--- src/rtl/carga_pkg.sv ---
// Shared constants for the operand/opcode loader: button indices and default debounce length.
// Latency: n/a (constants only).
// Backpressure: n/a.
package carga_pkg;

    localparam int NBTN             = 3;
    localparam int BTN_A            = 0;
    localparam int BTN_B            = 1;
    localparam int BTN_OP           = 2;

    // 10 ms at 100 MHz
    localparam int DEBOUNCE_CNT_DEF = 1000000;

endpackage

--- src/rtl/carga_entradas_if.sv ---
// Board-side bundle of the loader: raw buttons/switches in, latched ALU operands and flags out.
// Latency: n/a (wires only).
// Backpressure: none; outputs are plain registered levels and a one-cycle pulse.
interface carga_entradas_if #(
    parameter int NBITS  = 8,
    parameter int COD_OP = 6
);

    logic [2:0]        pulsador;
    logic [NBITS-1:0]  entrada;
    logic [NBITS-1:0]  operando_A;
    logic [NBITS-1:0]  operando_B;
    logic [COD_OP-1:0] cod_operacion;
    logic [2:0]        cargados;
    logic              listo;
    logic              actualizado;

    // Board / stimulus side
    modport master (
        output pulsador, entrada,
        input  operando_A, operando_B, cod_operacion, cargados, listo, actualizado
    );

    // Loader side
    modport slave (
        input  pulsador, entrada,
        output operando_A, operando_B, cod_operacion, cargados, listo, actualizado
    );

endinterface

--- src/rtl/antirrebote.sv ---
// One button channel: 2-flop synchronizer, debouncer (CARGA_DEBOUNCE_EN), rising-edge detector.
// Latency: press held from edge k gives a one-cycle pulso after edge k+DEBOUNCE_CNT+1 (k+1 without debouncer).
// Backpressure: none; one pulse per accepted press, releases never pulse.
module antirrebote
    import carga_pkg::*;
#(
    parameter int DEBOUNCE_CNT = DEBOUNCE_CNT_DEF
) (
    input  logic clk,
    input  logic reset,
    input  logic boton,
    output logic pulso
);

    logic [1:0] sync_q;
    logic       stable;
    logic       stable_prev_q;

    // Bring the asynchronous button into the clock domain
    always_ff @(posedge clk) begin
        if (reset) sync_q <= 2'b00;
        else       sync_q <= {sync_q[0], boton};
    end

`ifdef CARGA_DEBOUNCE_EN
    localparam int CW = $clog2(DEBOUNCE_CNT + 1);

    logic          stable_q;
    logic [CW-1:0] cnt_q;

    // Accept a new level only after it has differed from stable for DEBOUNCE_CNT consecutive cycles
    always_ff @(posedge clk) begin
        if (reset) begin
            stable_q <= 1'b0;
            cnt_q    <= '0;
        end else if (sync_q[1] == stable_q) begin
            cnt_q    <= '0;
        end else if (cnt_q == CW'(DEBOUNCE_CNT - 1)) begin
            stable_q <= sync_q[1];
            cnt_q    <= '0;
        end else begin
            cnt_q    <= cnt_q + CW'(1);
        end
    end

    assign stable = stable_q;
`else
    // Clean-stimulus build: the synchronized level is taken as already stable
    logic unused_cnt;
    assign unused_cnt = (DEBOUNCE_CNT > 0);
    assign stable     = sync_q[1];
`endif

    // Remember the previous stable level for edge detection
    always_ff @(posedge clk) begin
        if (reset) stable_prev_q <= 1'b0;
        else       stable_prev_q <= stable;
    end

    assign pulso = stable & ~stable_prev_q;

endmodule

--- src/rtl/carga_entradas.sv ---
// Operand/opcode loader for the ALU: each qualified button press latches the switch bus into A, B or opcode.
// Latency: register and cargados update at edge k+DEBOUNCE_CNT+2 after a press held from edge k; actualizado one cycle later.
// Backpressure: none; debouncer is included only when CARGA_DEBOUNCE_EN is defined.
module carga_entradas
    import carga_pkg::*;
#(
    parameter int NBITS        = 8,
    parameter int COD_OP       = 6,
    parameter int DEBOUNCE_CNT = DEBOUNCE_CNT_DEF
) (
    input  logic             clk,
    input  logic             reset,
    carga_entradas_if.slave  bus
);

    logic [NBTN-1:0]   carga;

    logic [NBITS-1:0]  operando_A_q, operando_A_d;
    logic [NBITS-1:0]  operando_B_q, operando_B_d;
    logic [COD_OP-1:0] cod_operacion_q, cod_operacion_d;
    logic [NBTN-1:0]   cargados_q, cargados_d;
    logic              actualizado_q, actualizado_d;

    for (genvar g = 0; g < NBTN; g++) begin : g_canal
        antirrebote #(
            .DEBOUNCE_CNT (DEBOUNCE_CNT)
        ) u_antirrebote (
            .clk   (clk),
            .reset (reset),
            .boton (bus.pulsador[g]),
            .pulso (carga[g])
        );
    end

    // Strobes are independent: every strobed register takes the same switch value
    always_comb begin
        operando_A_d    = operando_A_q;
        operando_B_d    = operando_B_q;
        cod_operacion_d = cod_operacion_q;
        if (carga[BTN_A])  operando_A_d    = bus.entrada;
        if (carga[BTN_B])  operando_B_d    = bus.entrada;
        if (carga[BTN_OP]) cod_operacion_d = bus.entrada[COD_OP-1:0];
        cargados_d      = cargados_q | carga;
        actualizado_d   = |carga;
    end

    // Load registers and flags; reset wins over a coincident strobe
    always_ff @(posedge clk) begin
        if (reset) begin
            operando_A_q    <= '0;
            operando_B_q    <= '0;
            cod_operacion_q <= '0;
            cargados_q      <= '0;
            actualizado_q   <= 1'b0;
        end else begin
            operando_A_q    <= operando_A_d;
            operando_B_q    <= operando_B_d;
            cod_operacion_q <= cod_operacion_d;
            cargados_q      <= cargados_d;
            actualizado_q   <= actualizado_d;
        end
    end

    assign bus.operando_A    = operando_A_q;
    assign bus.operando_B    = operando_B_q;
    assign bus.cod_operacion = cod_operacion_q;
    assign bus.cargados      = cargados_q;
    assign bus.listo         = &cargados_q;
    assign bus.actualizado   = actualizado_q;

endmodule

--- src/flat_wrapper.sv ---
// flat-port wrapper written by rule: the top's interface ports become plain ports
module carga_entradas_flat import carga_pkg::*;
#(
    parameter int NBITS        = 8,
    parameter int COD_OP       = 6,
    parameter int DEBOUNCE_CNT = DEBOUNCE_CNT_DEF
)
  (clk, reset, bus_pulsador, bus_entrada, bus_operando_A, bus_operando_B, bus_cod_operacion, bus_cargados, bus_listo, bus_actualizado);
  carga_entradas_if #(.NBITS(NBITS), .COD_OP(COD_OP)) bus_i ();
  input  logic clk;
  input  logic reset;
  input wire logic [$bits(bus_i.pulsador)-1:0] bus_pulsador;
  input wire logic [$bits(bus_i.entrada)-1:0] bus_entrada;
  output wire logic [$bits(bus_i.operando_A)-1:0] bus_operando_A;
  output wire logic [$bits(bus_i.operando_B)-1:0] bus_operando_B;
  output wire logic [$bits(bus_i.cod_operacion)-1:0] bus_cod_operacion;
  output wire logic [$bits(bus_i.cargados)-1:0] bus_cargados;
  output wire logic [$bits(bus_i.listo)-1:0] bus_listo;
  output wire logic [$bits(bus_i.actualizado)-1:0] bus_actualizado;
  assign bus_i.pulsador = bus_pulsador;
  assign bus_i.entrada = bus_entrada;
  assign bus_operando_A = bus_i.operando_A;
  assign bus_operando_B = bus_i.operando_B;
  assign bus_cod_operacion = bus_i.cod_operacion;
  assign bus_cargados = bus_i.cargados;
  assign bus_listo = bus_i.listo;
  assign bus_actualizado = bus_i.actualizado;
  carga_entradas #(.NBITS(NBITS), .COD_OP(COD_OP), .DEBOUNCE_CNT(DEBOUNCE_CNT)) u_core (.clk(clk), .reset(reset), .bus(bus_i));
endmodule
--- config.mk ---
export PLATFORM = asap7
export DESIGN_NAME = carga_entradas_flat
export DESIGN_NICKNAME = d
export VERILOG_FILES = /design/src/rtl/carga_pkg.sv /design/src/rtl/carga_entradas_if.sv /design/src/rtl/antirrebote.sv /design/src/rtl/carga_entradas.sv /design/src/flat_wrapper.sv
export SDC_FILE = /design/constraint.sdc
export NUM_CORES = 1
export LEC_CHECK = 0
export ABC_AREA = 0
export ABC_CLOCK_PERIOD_IN_PS = 211
export BUFFER_PORTS_ARGS = -buffer_cell BUFx2_ASAP7_75t_R
export CAP_MARGIN = 20
export CORE_AREA = 1 1 8.3 12
export CORNER = TC
export CTS_CLUSTER_SIZE = 14
export DETAILED_ROUTE_END_ITERATION = 8
export DIE_AREA = 0 0 9.3 13
export GPL_TIMING_DRIVEN = 0
export SLEW_MARGIN = 30
export SYNTH_ARGS = -nofsm -noshare
export SYNTH_HDL_FRONTEND = slang
export SYNTH_SLANG_ARGS = --single-unit
--- constraint.sdc ---
# times in ps, capacitances in fF
create_clock -name clk -period 211 [get_ports clk]
set_input_delay 31.65 -clock clk [delete_from_list [all_inputs] [get_ports clk]]
set_output_delay 31.65 -clock clk [all_outputs]
set_load 10 [all_outputs]
**Word-level counts from Yosys, hierarchy flattened**

Cells that the tools add are included.

- Bitwise gates (word level): 7
- Reduce and logical (&&, ||, !) cells: 2

Operators with widths:

| cell | number |
|---|---|
| $and 1x1->1 | 3 |
| $not 1->1 | 3 |
| $or 3x3->3 | 1 |
| $reduce_and 3->1 | 1 |
| $reduce_or 3->1 | 1 |

- Output and inout bits: 27
- Register bits: 35
- Word-level logic and storage cells: 20
- Input bits: 13

**Depth between registers and ports, before layout**

Gate-level depths: netlist of the first run.

- Depth after elaboration: 3
- Depth in mapped cells: 5
- Depth with buffers taken out: 3

**By module**

A second synthesis of the first run with hierarchy kept.

- Cells, all modules: 160
- Area, all modules: 20.951 µm²

By module, submodules not included:

| module | instances | seq. area each (µm²) | cells an instance | area each (µm²) |
|---|---|---|---|---|
| carga_entradas | 1 | 7.582 | 133 | 16.621 |
| antirrebote | 3 | 0.875 | 9 | 1.443 |

**Least setup slack after synthesis of the first run**

Ideal clock, no wire load.

- Kind: register to register
- From: register u_core.g_canal[0].u_antirrebote.sync_q[1]
- To: register u_core.actualizado_q (netlist: u_core.bus.actualizado)
- Arrival: 140.0 ps
- Path buffers: 1
- Stages on the path, launching flop included: 4
- Required time: 191.0 ps
- Library setup time: 20.0 ps
- Period minus slack after synthesis: 160.1 ps
- Slack: 50.9 ps
- Path through: DFFHQNx1 BUFx3 NOR2x1 OA31x2

- Cells in the longest elaborated chain, start to end: 2

RTL lines:

| item | line | source |
|---|---|---|
| start: declaration | antirrebote.sv:15 | `logic [1:0] sync_q;` |
| start signal: assignment | antirrebote.sv:22 | `else sync_q <= {sync_q[0], boton};` |
| $and 1x1->1 | antirrebote.sv:60 | `assign pulso = stable & ~stable_prev_q;` |
| $reduce_or 3->1 | carga_entradas.sv:44 | `actualizado_d = \|carga;` |
| end signal: assignment | carga_entradas.sv:60 | `actualizado_q <= actualizado_d;` |
| end: declaration | carga_entradas.sv:22 | `logic actualizado_q, actualizado_d;` |

Every way passes these cells.
A chain may end at the register's enable or synchronous reset.

**Worst setup path in the final report of the first run**

- From: register u_core.cargados_q[2] (netlist: u_core.bus.cargados[2])
- To: output port bus_listo

- Cells in the longest elaborated chain, start to end: 1

RTL lines:

| item | line | source |
|---|---|---|
| start: declaration | carga_entradas.sv:21 | `logic [NBTN-1:0] cargados_q, cargados_d;` |
| start signal: assignment | carga_entradas.sv:59 | `cargados_q <= cargados_d;` |
| $reduce_and 3->1 | carga_entradas.sv:68 | `assign bus.listo = &cargados_q;` |
| end: declaration | flat_wrapper.sv:18 | `output wire logic [$bits(bus_i.listo)-1:0] bus_listo;` |

Every way passes these cells.

==> results by stage, run 1 <==
Placed design:
- The routability congestion estimate from global placement is between 0.4 and 0.5.
- The worst-case setup slack after placement is 29.20 ps.
- The final HPWL from detailed placement is 294.2 um.
- The total of buffers placed on input and output ports is 38.
- The number of instances in the placed design is 252.

Finish:
- From synthesis to final layout, the design area changed by 33.10%.
- The final cell count without fillers is 264.
- The number of fill cells in the layout is 371.
- The repair_antennas step left the layout with diodes totalling 0.
- In the layout the commonest cells are BUFx2 (43), DFFHQNx1 (35), INVx1 (28).
- The net count reported at finish is 196.
- The library cell used most frequently in the layout, excluding fill and tap cells, is BUFx2.
- In the final layout, the share of cells above drive strength 1 is 0.4891.

Setup path:
- The worst setup path is captured at an output pin.
- The category of the most critical setup path is reg -> out.
- The critical path goes through OR3x1 -> INVx1 -> BUFx6f.
- Together, buffers and inverters on the worst path number 2.
- On the critical path the largest part of the delay comes from flip-flops.
- STA puts the critical path data arrival time at 179 ps.
- The required time of the critical path is 179 ps.
- For this run, the slowest stage of the critical path takes 57 ps.
- On the critical path, the stage with the largest delay is an instance of DFFHQNx1.
- The type of origin of the critical path is a flop.
- The highest net fanout along the worst path is 2.

Power:
- The net switching power is between 100 and 150 uW.
- The power density relative to cell area is 16370 nW/um^2.
- Of the total power, combinational logic draws 0.181.
- Internal power comes to 298.4 uW.
- Power comes to 413.7 uW.
- The peak supply drop is 0.002945 V.
- The reported leakage power is about 0.023 uW.
- The sequential power share is 0.508.
- Of the total power, the share spent switching nets is 0.2787.
- Of the total power, the clock network draws 0.311.

CTS:
- Clock tree synthesis found a total of 35 sinks.
- The clock reaches the later pin of the worst-skew pair after 55 ps.
- The buffer levels on the longest clock path is 2.
- The deepest level of the CTS H-tree is 2.
- In this run, CTS created clock tree buffers numbering 5.
- The CTS tree is done.
- The root cell of the clock tree is BUFx4.
- The clock edge transition at the registers on the reported setup and hold paths is 21 ps.

Global routing:
- The all-layer global routing usage is 0.04155.
- Entering global routing, the biggest net connects 11 pins.
- For this run the aggregate overflow at the end of global routing stands at 0.
- The via count of the first global-routing pass was about 1200.
- The first global-routing pass estimated 595 um of wire.

Logic synthesis:
- Of the total synthesized cell area, the portion taken by XOR and XNOR cells is 0.
- The simple-gate share of the synthesized area is 0.1644.
- The portion of the post-synthesis area used by sequential elements is 0.5376.
- Synthesis inferred 35 register bits.
- For this run, the number of Yosys warnings is 1.
- The average size of a mapped cell is 0.1417 um^2.
- The share of the synthesized area in compound gates (AO/OA/AOI/OAI) is 0.1628.
- Synthesis handed over a netlist of ~130 instances.
- The synthesized cell area is about 19 um^2.
- By area, the combinational part of the netlist is dominated by simple AND/OR/NAND/NOR gates.
- The synthesized-area fraction occupied by adder cells is 0.
- The net count of the mapped netlist is 147.
- The netlist uses 14 different library cells.

Floorplanning:
- The floorplan step set the die height to 13 um.
- The initial utilization of the core area, before any placement, comes to 0.2429.
- The die covers approximately 120 um^2.
- The horizontal die dimension is 9.300 um.
- The floorplan step defined a core boundary enclosing 78.15 um^2.
- Row generation in the floorplan step produced 40 rows.
- The I/O pin total is 40.

STA:
- Based on the critical path, the design can be clocked at up to approximately 4800 MHz.
- Across all hold checks on the routed design, the worst slack comes to 4.392 ps.
- In the finished design, the share of the clock period the worst path needs comes to 0.9966.
- The number of max-slew violations in the final report was 0.
- The post-layout minimum cycle time is 210.3 ps.
- Headroom to the max-slew limit came out at 0.7646.
- The final number of hold-violating endpoints came to 0.
- In the final timing run, aggregate negative setup slack is 0 ps.
- The actual slew at the worst max-slew pin is 75.32 ps.
- Setup repair after global routing could not meet its margin everywhere.
- Between clock sinks in the finished design, the worst skew comes to 2.932 ps.
- Setup violations remaining at the end of the flow were counted as 0.
- Setup slack closes at roughly 0.7 ps.

Drt:
- For this block, the routed nets add up to ~390 um of wire.
- The remaining design rule violation count is 0.
- The first TritonRoute pass finished after 2 iterations.
- The iteration-0 DRC count of the detailed router is 16.
- The total via count after detailed routing is 1257.
- The remaining antenna violation count after routing is 0.
- After detailed routing, the number of vias per cell comes to 4.761.
- The average wire per standard cell is 1.466 um.

Run:
- The max-capacitance violation count is 0.

Outcome:
- The flow ran to the end, and the final reports show no timing, DRC or antenna violations.

Hold path:
- The tightest min-delay check is of the in -> reg type.
[per-layer routing]
layer | wire, um | GRT usage | share of wire | vias up
M7 | 0 | 0 | 0 | -
M6 | 0 | 0 | 0 | 0
M5 | 21 | 0.02317 | 0.054 | 0
M4 | 36 | 0.02326 | 0.093 | 28
M3 | 181 | 0.07934 | 0.47 | 69
M2 | 147 | 0.07977 | 0.38 | 627
M1 | - | - | - | 533
[stage by stage]
| step | util | cell area [um^2] |
|---|---|---|
| floorplan | - | 18.98 |
| global placement | 0.3082 | 24.09 |
| detailed placement | 0.3082 | 24.09 |
| CTS | 0.3233 | 25.27 |
| global route | 0.3233 | 25.27 |
| finish | 0.3233 | 25.27 |
[power by group through the flow]
stage	registers (uW)	clock network [uW]	logic (uW)
floorplan	218	0	57.3
global placement	218	0	74.1
detailed placement	218	0	74.3
CTS	210	132	75.9
global route	210	139	78.0
finish	210	129	75.0
[worst paths after layout]
path	startpoint	to	slack (ps)	cells past startpoint
max reg2reg	u_core.g_canal[0].u_antirrebote.sync_q[1]	u_core.bus.actualizado	33	3
min	reset	u_core.g_canal[1].u_antirrebote.sync_q[1]	4	3
min reg2reg	u_core.g_canal[1].u_antirrebote.sync_q[0]	u_core.g_canal[1].u_antirrebote.sync_q[1]	48	1
max	u_core.bus.cargados[2]	bus_listo	0.7	3
[what timing repair did]
| action | CTS | global route |
|---|---|---|
| setup buffers | 0 | 0 |
| pin swaps | 1 | 0 |
| setup endpoints to repair | 1 | 1 |
| endpoints found under the hold margin | 9 | 0 |
| gates resized for setup | 3 | 0 |
| hold buffers | 4 | 0 |
[cells by family (layout without fill, tap and decap cells)]
| logic type | Yosys count | count (layout) |
|---|---|---|
| DFF | 35 | 35 |
| buffers and inverters | 38 | 88 |
| and+or+nand+nor | 35 | 35 |
| AOI/OAI and AO/OA | 26 | 26 |
[Yosys cell counts (all sizes together)]
master,instances,area share
AND2,3,0.014
BUF,7,0.059
OA31,1,0.012
INV,31,0.076
DFFHQN,35,0.54
OR3,23,0.11
NOR2,9,0.045
OA211,22,0.14
OA21,3,0.016
[flip-flops by register name, summed over array words and instances (netlist names)]
name,cells
u_core.bus.cargados,3
u_core.bus.operando_B,8
u_core.bus.operando_A,8
u_core.bus.actualizado,1
u_core.g_canal.u_antirrebote.stable_prev_q,3
u_core.bus.cod_operacion,6
u_core.g_canal.u_antirrebote.sync_q,6
[worst min-delay path: stages]
cell and delay, ps:
BUFx2 16, BUFx12f 18, NOR2x1 8
[layout make-up]
type / count / area (um^2) / share of cell area
multi-input cells: 61 / 6.211 / 0.2458
clock buffers: 8 / 0.8165 / 0.03231
well taps: 80 / 2.333 / 0.09233
repair buffers: 42 / 3.135 / 0.1241
inverters: 31 / 1.443 / 0.05713
flip-flops and latches: 35 / 10.21 / 0.4039
plain buffers: 7 / 1.123 / 0.04443
Power figures use the tool's default switching activity.
==> inputs of run 2 (changes only) <==
--- a/config.mk
+++ b/config.mk
@@ -6,7 +6,7 @@
 export NUM_CORES = 1
 export LEC_CHECK = 0
 export ABC_AREA = 0
-export ABC_CLOCK_PERIOD_IN_PS = 211
+export ABC_CLOCK_PERIOD_IN_PS = 270
 export BUFFER_PORTS_ARGS = -buffer_cell BUFx2_ASAP7_75t_R
 export CAP_MARGIN = 20
 export CORE_AREA = 1 1 8.3 12
==> constraint.sdc (replaced) <==
# times in ps, capacitances in fF
create_clock -name clk -period 270 [get_ports clk]
set_input_delay 40.5 -clock clk [delete_from_list [all_inputs] [get_ports clk]]
set_output_delay 40.5 -clock clk [all_outputs]
set_load 10 [all_outputs]
==> run 2 against run 1 <==
Compared with the run above:
- utilization down 0.093 points
- total power down 22%
- hold slack better by 9.1 ps
- first-iteration DRC count up 6.3%
- worst setup slack better by 39 ps
- cell count unchanged
- critical path depth unchanged
- critical path type unchanged
- critical endpoint unchanged
==> results by stage, run 2 (synthesis results as in run 1) <==
CTS:
- The buffer levels on the longest clock path is 2.
- The clock edge transition at the registers on the reported setup and hold paths is around 21 ps.
- The CTS tree is done.
- Clock tree synthesis inserted a total of 5 buffers.
- The deepest level of the CTS H-tree is 2.
- The cell sitting at the root of the clock tree is a BUFx4.
- In this run, post-CTS repair resized a total of 0 instances.
- The number of clock sinks is 35.
- For the worst-skew pair, the clock arrives at the later sink with an insertion delay of 55 ps.

Power:
- For this design the total switching power over the nets is 89.88 uW.
- Dividing total power by cell area gives a power density of 12820 nW/um^2.
- The sequential power share is 0.508.
- The proportion of power drawn by combinational gates is 0.181.
- Across the VDD grid, the largest voltage drop is 0.002302 V.
- Of the total power, the share spent switching nets is 0.2782.
- The reported leakage power is around 0.022 uW.
- Cell internal power was estimated by the tool at approximately 230 uW.
- The power consumption is roughly 320 uW.
- Of the total power, the clock network draws 0.311.

Drt:
- The number of iterations in the first detailed-routing pass is 2.
- The remaining design rule violation count is 0.
- The routed wire length is ~390 um.
- For this block, the initial DRC count from the detailed router was 17.
- The total via count after detailed routing is 1268.
- Dividing the detail-routed wire length by the instance count gives 1.466 um.
- After detailed routing, the number of vias per cell comes to around 4.8.
- The remaining antenna violation count after routing is 0.

Finish:
- Leaving out fill and tap cells, the most frequent cell in the layout is BUFx2.
- The library cells used most frequently in the layout, excluding fill and tap cells, are BUFx2 (44), DFFHQNx1 (35), INVx1 (28).
- The total area of sequential cells is 10.21 um^2.
- The multi-input combinational cells in the finished layout cover a total of 6.211 um^2.
- The repair_antennas step left the layout with diodes totalling 0.
- The proportion of layout cells with a drive suffix above 1 is 0.4891.
- The number of fill cells in the layout is 371.
- The utilization of the core after routing is 0.3224.
- The net count reported at finish is around 200.
- The post-synthesis to final-layout area growth is 32.72%.

Floorplanning:
- The core region is 78.15 um^2.
- The area enclosed by the die boundary is 120.9 um^2.
- The I/O pin total is 40.
- The initial utilization of the core area, before any placement, comes to 0.2429.
- From left edge to right edge, the die measures 9.300 um.
- The floorplan has 40 rows.
- The die span in y is 13 um.

STA:
- The final number of hold-violating endpoints is 0.
- Setup repair after global routing left no endpoint under its margin.
- Setup total negative slack on the finished layout was measured at 0 ps.
- The achievable clock frequency is 4351 MHz.
- The tightest hold margin is ~13 ps.
- The post-layout minimum cycle time is around 230 ps.
- Setup violations remaining at the end of the flow were counted as 0.
- For the final database, setup skew stands at ~2.8 ps.
- In the finished design, the share of the clock period the worst path needs comes to 0.8512.
- The number of max-slew violations in the final report is 0.
- The worst-case headroom to the max-slew limit is 0.7669.
- For the pin with the worst max-slew slack, the measured transition is 74.60 ps.

Placed design:
- At the end of routability-driven placement, the weighted congestion stood at a little under 0.5.
- The total of buffers placed on input and output ports is 38.
- The final HPWL from detailed placement is 294.2 um.

Setup path:
- On the worst path, the slowest cell contributes a delay of 57 ps.
- The kind of capture point of the worst setup path is an output pin.
- The worst setup path is launched from a flop.
- The worst setup path is of the reg -> out kind.
- Among cell families on the critical path, the largest total delay comes from flip-flops.
- The critical path's slowest cell is DFFHQNx1.
- Along the worst path, the maximum fanout reaches 2.
- The required time of the critical path is 230 ps.
- The signal on the critical path passes through OR3x1 -> INVx1 -> BUFx2.
- The number of buffers and inverters on the critical path is 2.
- STA puts the critical path data arrival time at between 150 and 200 ps.

Global routing:
- The total overflow left after global routing is 0.
- Entering global routing, the biggest net connects 11 pins.
- The first global-routing pass estimated just under 600 um of wire.
- The via count of the first global-routing pass came to 1174.
- The all-layer global routing usage is 0.04132.

Outcome:
- The flow ran to the end, and the final reports show no timing, DRC or antenna violations.

Run:
- The tool flagged a number of max-cap violations equal to 0.

Hold path:
- The worst hold path belongs to the class in -> reg.
run 2: cell types whose count changed in the layout (fill, tap and decap cells not counted):
| cell | delta |
|---|---|
| BUFx2 | +1 |
| BUFx6f | -1 |
run 2: worst paths after layout:
| check | depth (start not counted) | slack, ps | from | endpoint |
|---|---|---|---|---|
| worst min register to register | 1 | 48 | u_core.g_canal[1].u_antirrebote.sync_q[0] | u_core.g_canal[1].u_antirrebote.sync_q[1] |
| worst max-delay path | 3 | 40 | u_core.bus.cargados[2] | bus_listo |
| worst max register to register | 3 | 93 | u_core.g_canal[0].u_antirrebote.sync_q[1] | u_core.bus.actualizado |
| worst min-delay path | 3 | 13 | reset | u_core.g_canal[1].u_antirrebote.sync_q[1] |
run 2: area by class of cell:
cell class                 instances  share of cell area
clock buffer                       8             0.03241
timing repair buffer              42              0.1215
sequential                        35              0.4051
buffer                             7             0.04456
inverter                          31             0.05729
tap                               80             0.09259
multi-input combinational         61              0.2465
run 2: layer usage:
layer  wire (um)  track usage  share of wire
M7             0            0              0
M6             0            0              0
M5            22      0.02387          0.057
M4            37      0.02427          0.096
M3           180      0.07778           0.47
M2           145      0.07886           0.37
run 2: through the flow:
step / instances / setup slack (ps) / instance area [um^2]
final: 264 / 40.16 / 25.19
after floorplan: 134 / 105.4 / 18.98
after global placement: 252 / 90.80 / 24.09
after CTS: 261 / 39.06 / 24.98
after global routing: 264 / 31.33 / 25.19
after detailed placement: 252 / 88.20 / 24.09
run 2: power groups by stage:
stage	clock network, uW	logic (uW)	registers (uW)
5_1_grt	109	60.9	164
3_3_place_gp	0	57.9	170
6_report	100	58.6	164
3_5_place_dp	0	58.1	170
2_1_floorplan	0	44.8	170
4_1_cts	103	58.6	164
run 2: tightest hold or removal path: cells and delay by family:
| family | cells | cell delay (ps) |
|---|---|---|
| AND/OR/NAND/NOR | 1 | 8 |
| buffers and inverters | 2 | 34 |
run 2: what timing repair did:
item	in CTS	in global routing
setup buffers	0	0
endpoints found under the hold margin	6	3
hold buffers	1	3
setup endpoints to repair	0	0
==> inputs of run 3 (changes only) <==
--- a/config.mk
+++ b/config.mk
@@ -11,6 +11,7 @@
 export CAP_MARGIN = 20
 export CORE_AREA = 1 1 8.3 12
 export CORNER = TC
+export CTS_BUF_LIST = BUFx4_ASAP7_75t_R
 export CTS_CLUSTER_SIZE = 14
 export DETAILED_ROUTE_END_ITERATION = 8
 export DIE_AREA = 0 0 9.3 13
==> run 3 against run 2 <==
Compared with the run above:
- first-iteration DRC count decreased by 24%
- worst setup slack improved by 0.37 ps
- critical endpoint unchanged
- design area is 0.35% lower
- critical path depth is the same
- die area unchanged
- maximum frequency increased by 0.16%
- largest cell class unchanged
==> results by stage, run 3 (synthesis results as in run 1) <==
CTS:
- The buffer levels on the longest clock path is 2.
- Clock-pin slew was measured on the worst setup and hold paths at 21 ps.
- The clock reaches the later pin of the worst-skew pair after 54 ps.
- The deepest level of the CTS H-tree is 2.
- The root cell of the clock tree is BUFx4.
- The number of gates resized after CTS is 0.
- TritonCTS built the clock tree.
- The TritonCTS buffer count is 5.
- Clock tree synthesis found a total of 35 sinks.
- After clock tree synthesis, the setup repair step added 0 buffers.

Finish:
- Of the cells placed in the final design, the portion with a size suffix greater than 1 is 0.4891.
- The repair_antennas step left the layout with diodes totalling 0.
- The most common library cell in the layout ignoring fill and taps is BUFx2.
- Compared with the post-synthesis result, the final layout area differs by 32.26%.
- The net count reported at finish is 196.
- In the layout the commonest cells are BUFx2 (43), DFFHQNx1 (35), INVx1 (28).
- The utilization of the core after routing is 0.3213.
- The final cell count without fillers is about 260.

STA:
- Setup repair after global routing left no endpoint under its margin.
- The sum of negative setup slack is 0 ps.
- Headroom to the max-slew limit came out at 0.7667.
- For the pin with the worst max-slew slack, the measured transition is 74.67 ps.
- Setup violations remaining at the end of the flow were counted as 0.
- For this run, the top clock speed supported by timing is 4358 MHz.
- Of the available clock period, the critical path in the final layout requires 0.8499.
- The worst path needs 229.5 ps of the cycle, external delays included.
- The worst clock skew is 2.441 ps.
- The final number of hold-violating endpoints is 0.
- The number of max-slew violations in the final report is 0.

Setup path:
- For this run, the slowest stage of the critical path takes 57 ps.
- The path depth of the worst reg2reg path is 3.
- The category of the most critical setup path is reg -> out.
- The worst reg-to-reg setup slack is 93 ps.
- The required time of the critical path is ~230 ps.
- For the worst setup path, the data arrival time is 189 ps.
- The highest net fanout along the worst path is 2.
- The worst register-to-register path ends at u_core.bus.actualizado.
- Traced cell by cell, the critical path runs through OR3x1 -> INVx1 -> BUFx2.
- The largest individual stage delay along the critical path comes from the cell DFFHQNx1.
- The worst setup path is captured at an output pin.
- The type of origin of the critical path is a flop.
- In this run the critical register-to-register path is launched from u_core.g_canal[0].u_antirrebote.sync_q[1].

Hold path:
- The worst hold path terminates at u_core.g_canal[1].u_antirrebote.sync_q[1].
- The number of cells traversed by the worst hold path is 3.
- The path class of the tightest hold or removal check is in -> reg.
- The worst hold path begins at reset.

Drt:
- The average vias per placed instance is approximately 4.8.
- After the first detailed-routing iteration, the DRC count stood at 13.
- After detailed routing, the average wire length per cell comes to 1.458 um.
- The total via count after detailed routing is 1266.
- Summed over all layers, the routed wires come to 385 um.
- In this run the remaining antenna-violating nets after routing total 0.
- In the routed design, unresolved DRC markers number 0.
- The first detailed-routing pass ran for 3 iterations.

Floorplanning:
- The I/O pin total is 40.
- The area enclosed by the die boundary is approximately 120 um^2.
- The floorplan has 40 rows.
- The floorplan step defined a core boundary enclosing between 70 and 80 um^2.
- The initial cell density of the core is 0.2429.
- The die is 13 um tall.
- The horizontal die dimension is 9.300 um.

Placed design:
- The number of instances in the placed design is around 250.
- The total of buffers placed on input and output ports is 38.
- The routability congestion estimate from global placement is 0.4825.
- Summed over all nets, the half-perimeter wirelength after detailed placement is 294.2 um.

Run:
- Max-cap violations in this run came to 0.

Global routing:
- Entering global routing, the biggest net connects 11 pins.
- The overflow left after global routing is 0.
- The all-layer global routing usage is 0.04079.
- The first global-routing pass estimated 588 um of wire.
- The via count of the first global-routing pass is between 1000 and 1500.

Outcome:
- The flow ran to the end, and the final reports show no timing, DRC or antenna violations.

Power:
- The worst-case IR drop observed on VDD is 0.002606 V.
- The power density relative to cell area is 12550 nW/um^2.
- The reported leakage power is 0.02222 uW.
## run 3: cell types whose count changed in the layout (fill, tap and decap cells not counted), sizes merged
cell	previous run	this run
BUF	57	55
INV	31	33
## run 3: how the worst max path moves through the flow
stage / cells past startpoint / endpoint / slack (ps) / from
6_report: 3 / bus_listo / 41 / u_core.bus.cargados[2]
5_1_grt: 3 / bus_listo / 32 / u_core.bus.cargados[2]
4_1_cts: 3 / bus_listo / 39 / u_core.bus.cargados[2]
3_5_place_dp: 3 / u_core.bus.actualizado / 88 / u_core.g_canal[0].u_antirrebote.sync_q[1]
3_3_place_gp: 3 / u_core.bus.actualizado / 91 / u_core.g_canal[0].u_antirrebote.sync_q[1]
2_1_floorplan: 2 / bus_listo / 105 / u_core.bus.cargados[2]
## run 3: power breakdown
| group | internal [uW] | switching (uW) | total [uW] |
|---|---|---|---|
| Clock | 41.8 | 50.5 | 92.3 |
| Sequential | 162 | 2.30 | 164 |
| Combinational | 20.8 | 37.8 | 58.6 |
| Total | 224 | 90.6 | 315 |
## run 3: final cells by class
type,instances,area [um^2]
clock buffer,6,0.6124
clock inverter,2,0.1166
tap,80,2.333
multi-input combinational,61,6.211
sequential,35,10.21
timing repair buffer,42,3.062
buffer,7,1.123
inverter,31,1.443
fill,370,53.04
## run 3: layer usage
metal	wire, um	part of all wire	global-route usage	vias to the layer above
M1	-	-	-	533
M2	148	0.38	0.07886	638
M3	180	0.47	0.07778	69
M4	36	0.094	0.02427	26
M5	20	0.052	0.02071	0
M6	0	0	0	0
M7	0	0	0	-
## run 3: timing repair
| action | in CTS | in global routing |
|---|---|---|
| hold buffers | 1 | 3 |
| hold endpoints to repair | 6 | 3 |
| setup endpoints to repair | 0 | 0 |
## run 3: through the flow
step                      total power [uW]  area (um^2)  hold slack, ps  worst slack, ps
after floorplan                      214.8        18.98           46.55            105.4
after global placement               228.1        24.09           48.03            90.80
after detailed placement             228.4        24.09           48.36            88.20
after CTS                            317.0        24.89           1.108            39.40
after global routing                 325.1        25.11           10.62            32.00
final                                315.0        25.11           13.84            40.53
## run 3: worst max-delay path: cells and delay by family (launching register included)
family / cells / cell delay, ps
flip-flops: 1 / 57
buffers and inverters: 2 / 45
AND/OR/NAND/NOR: 1 / 32
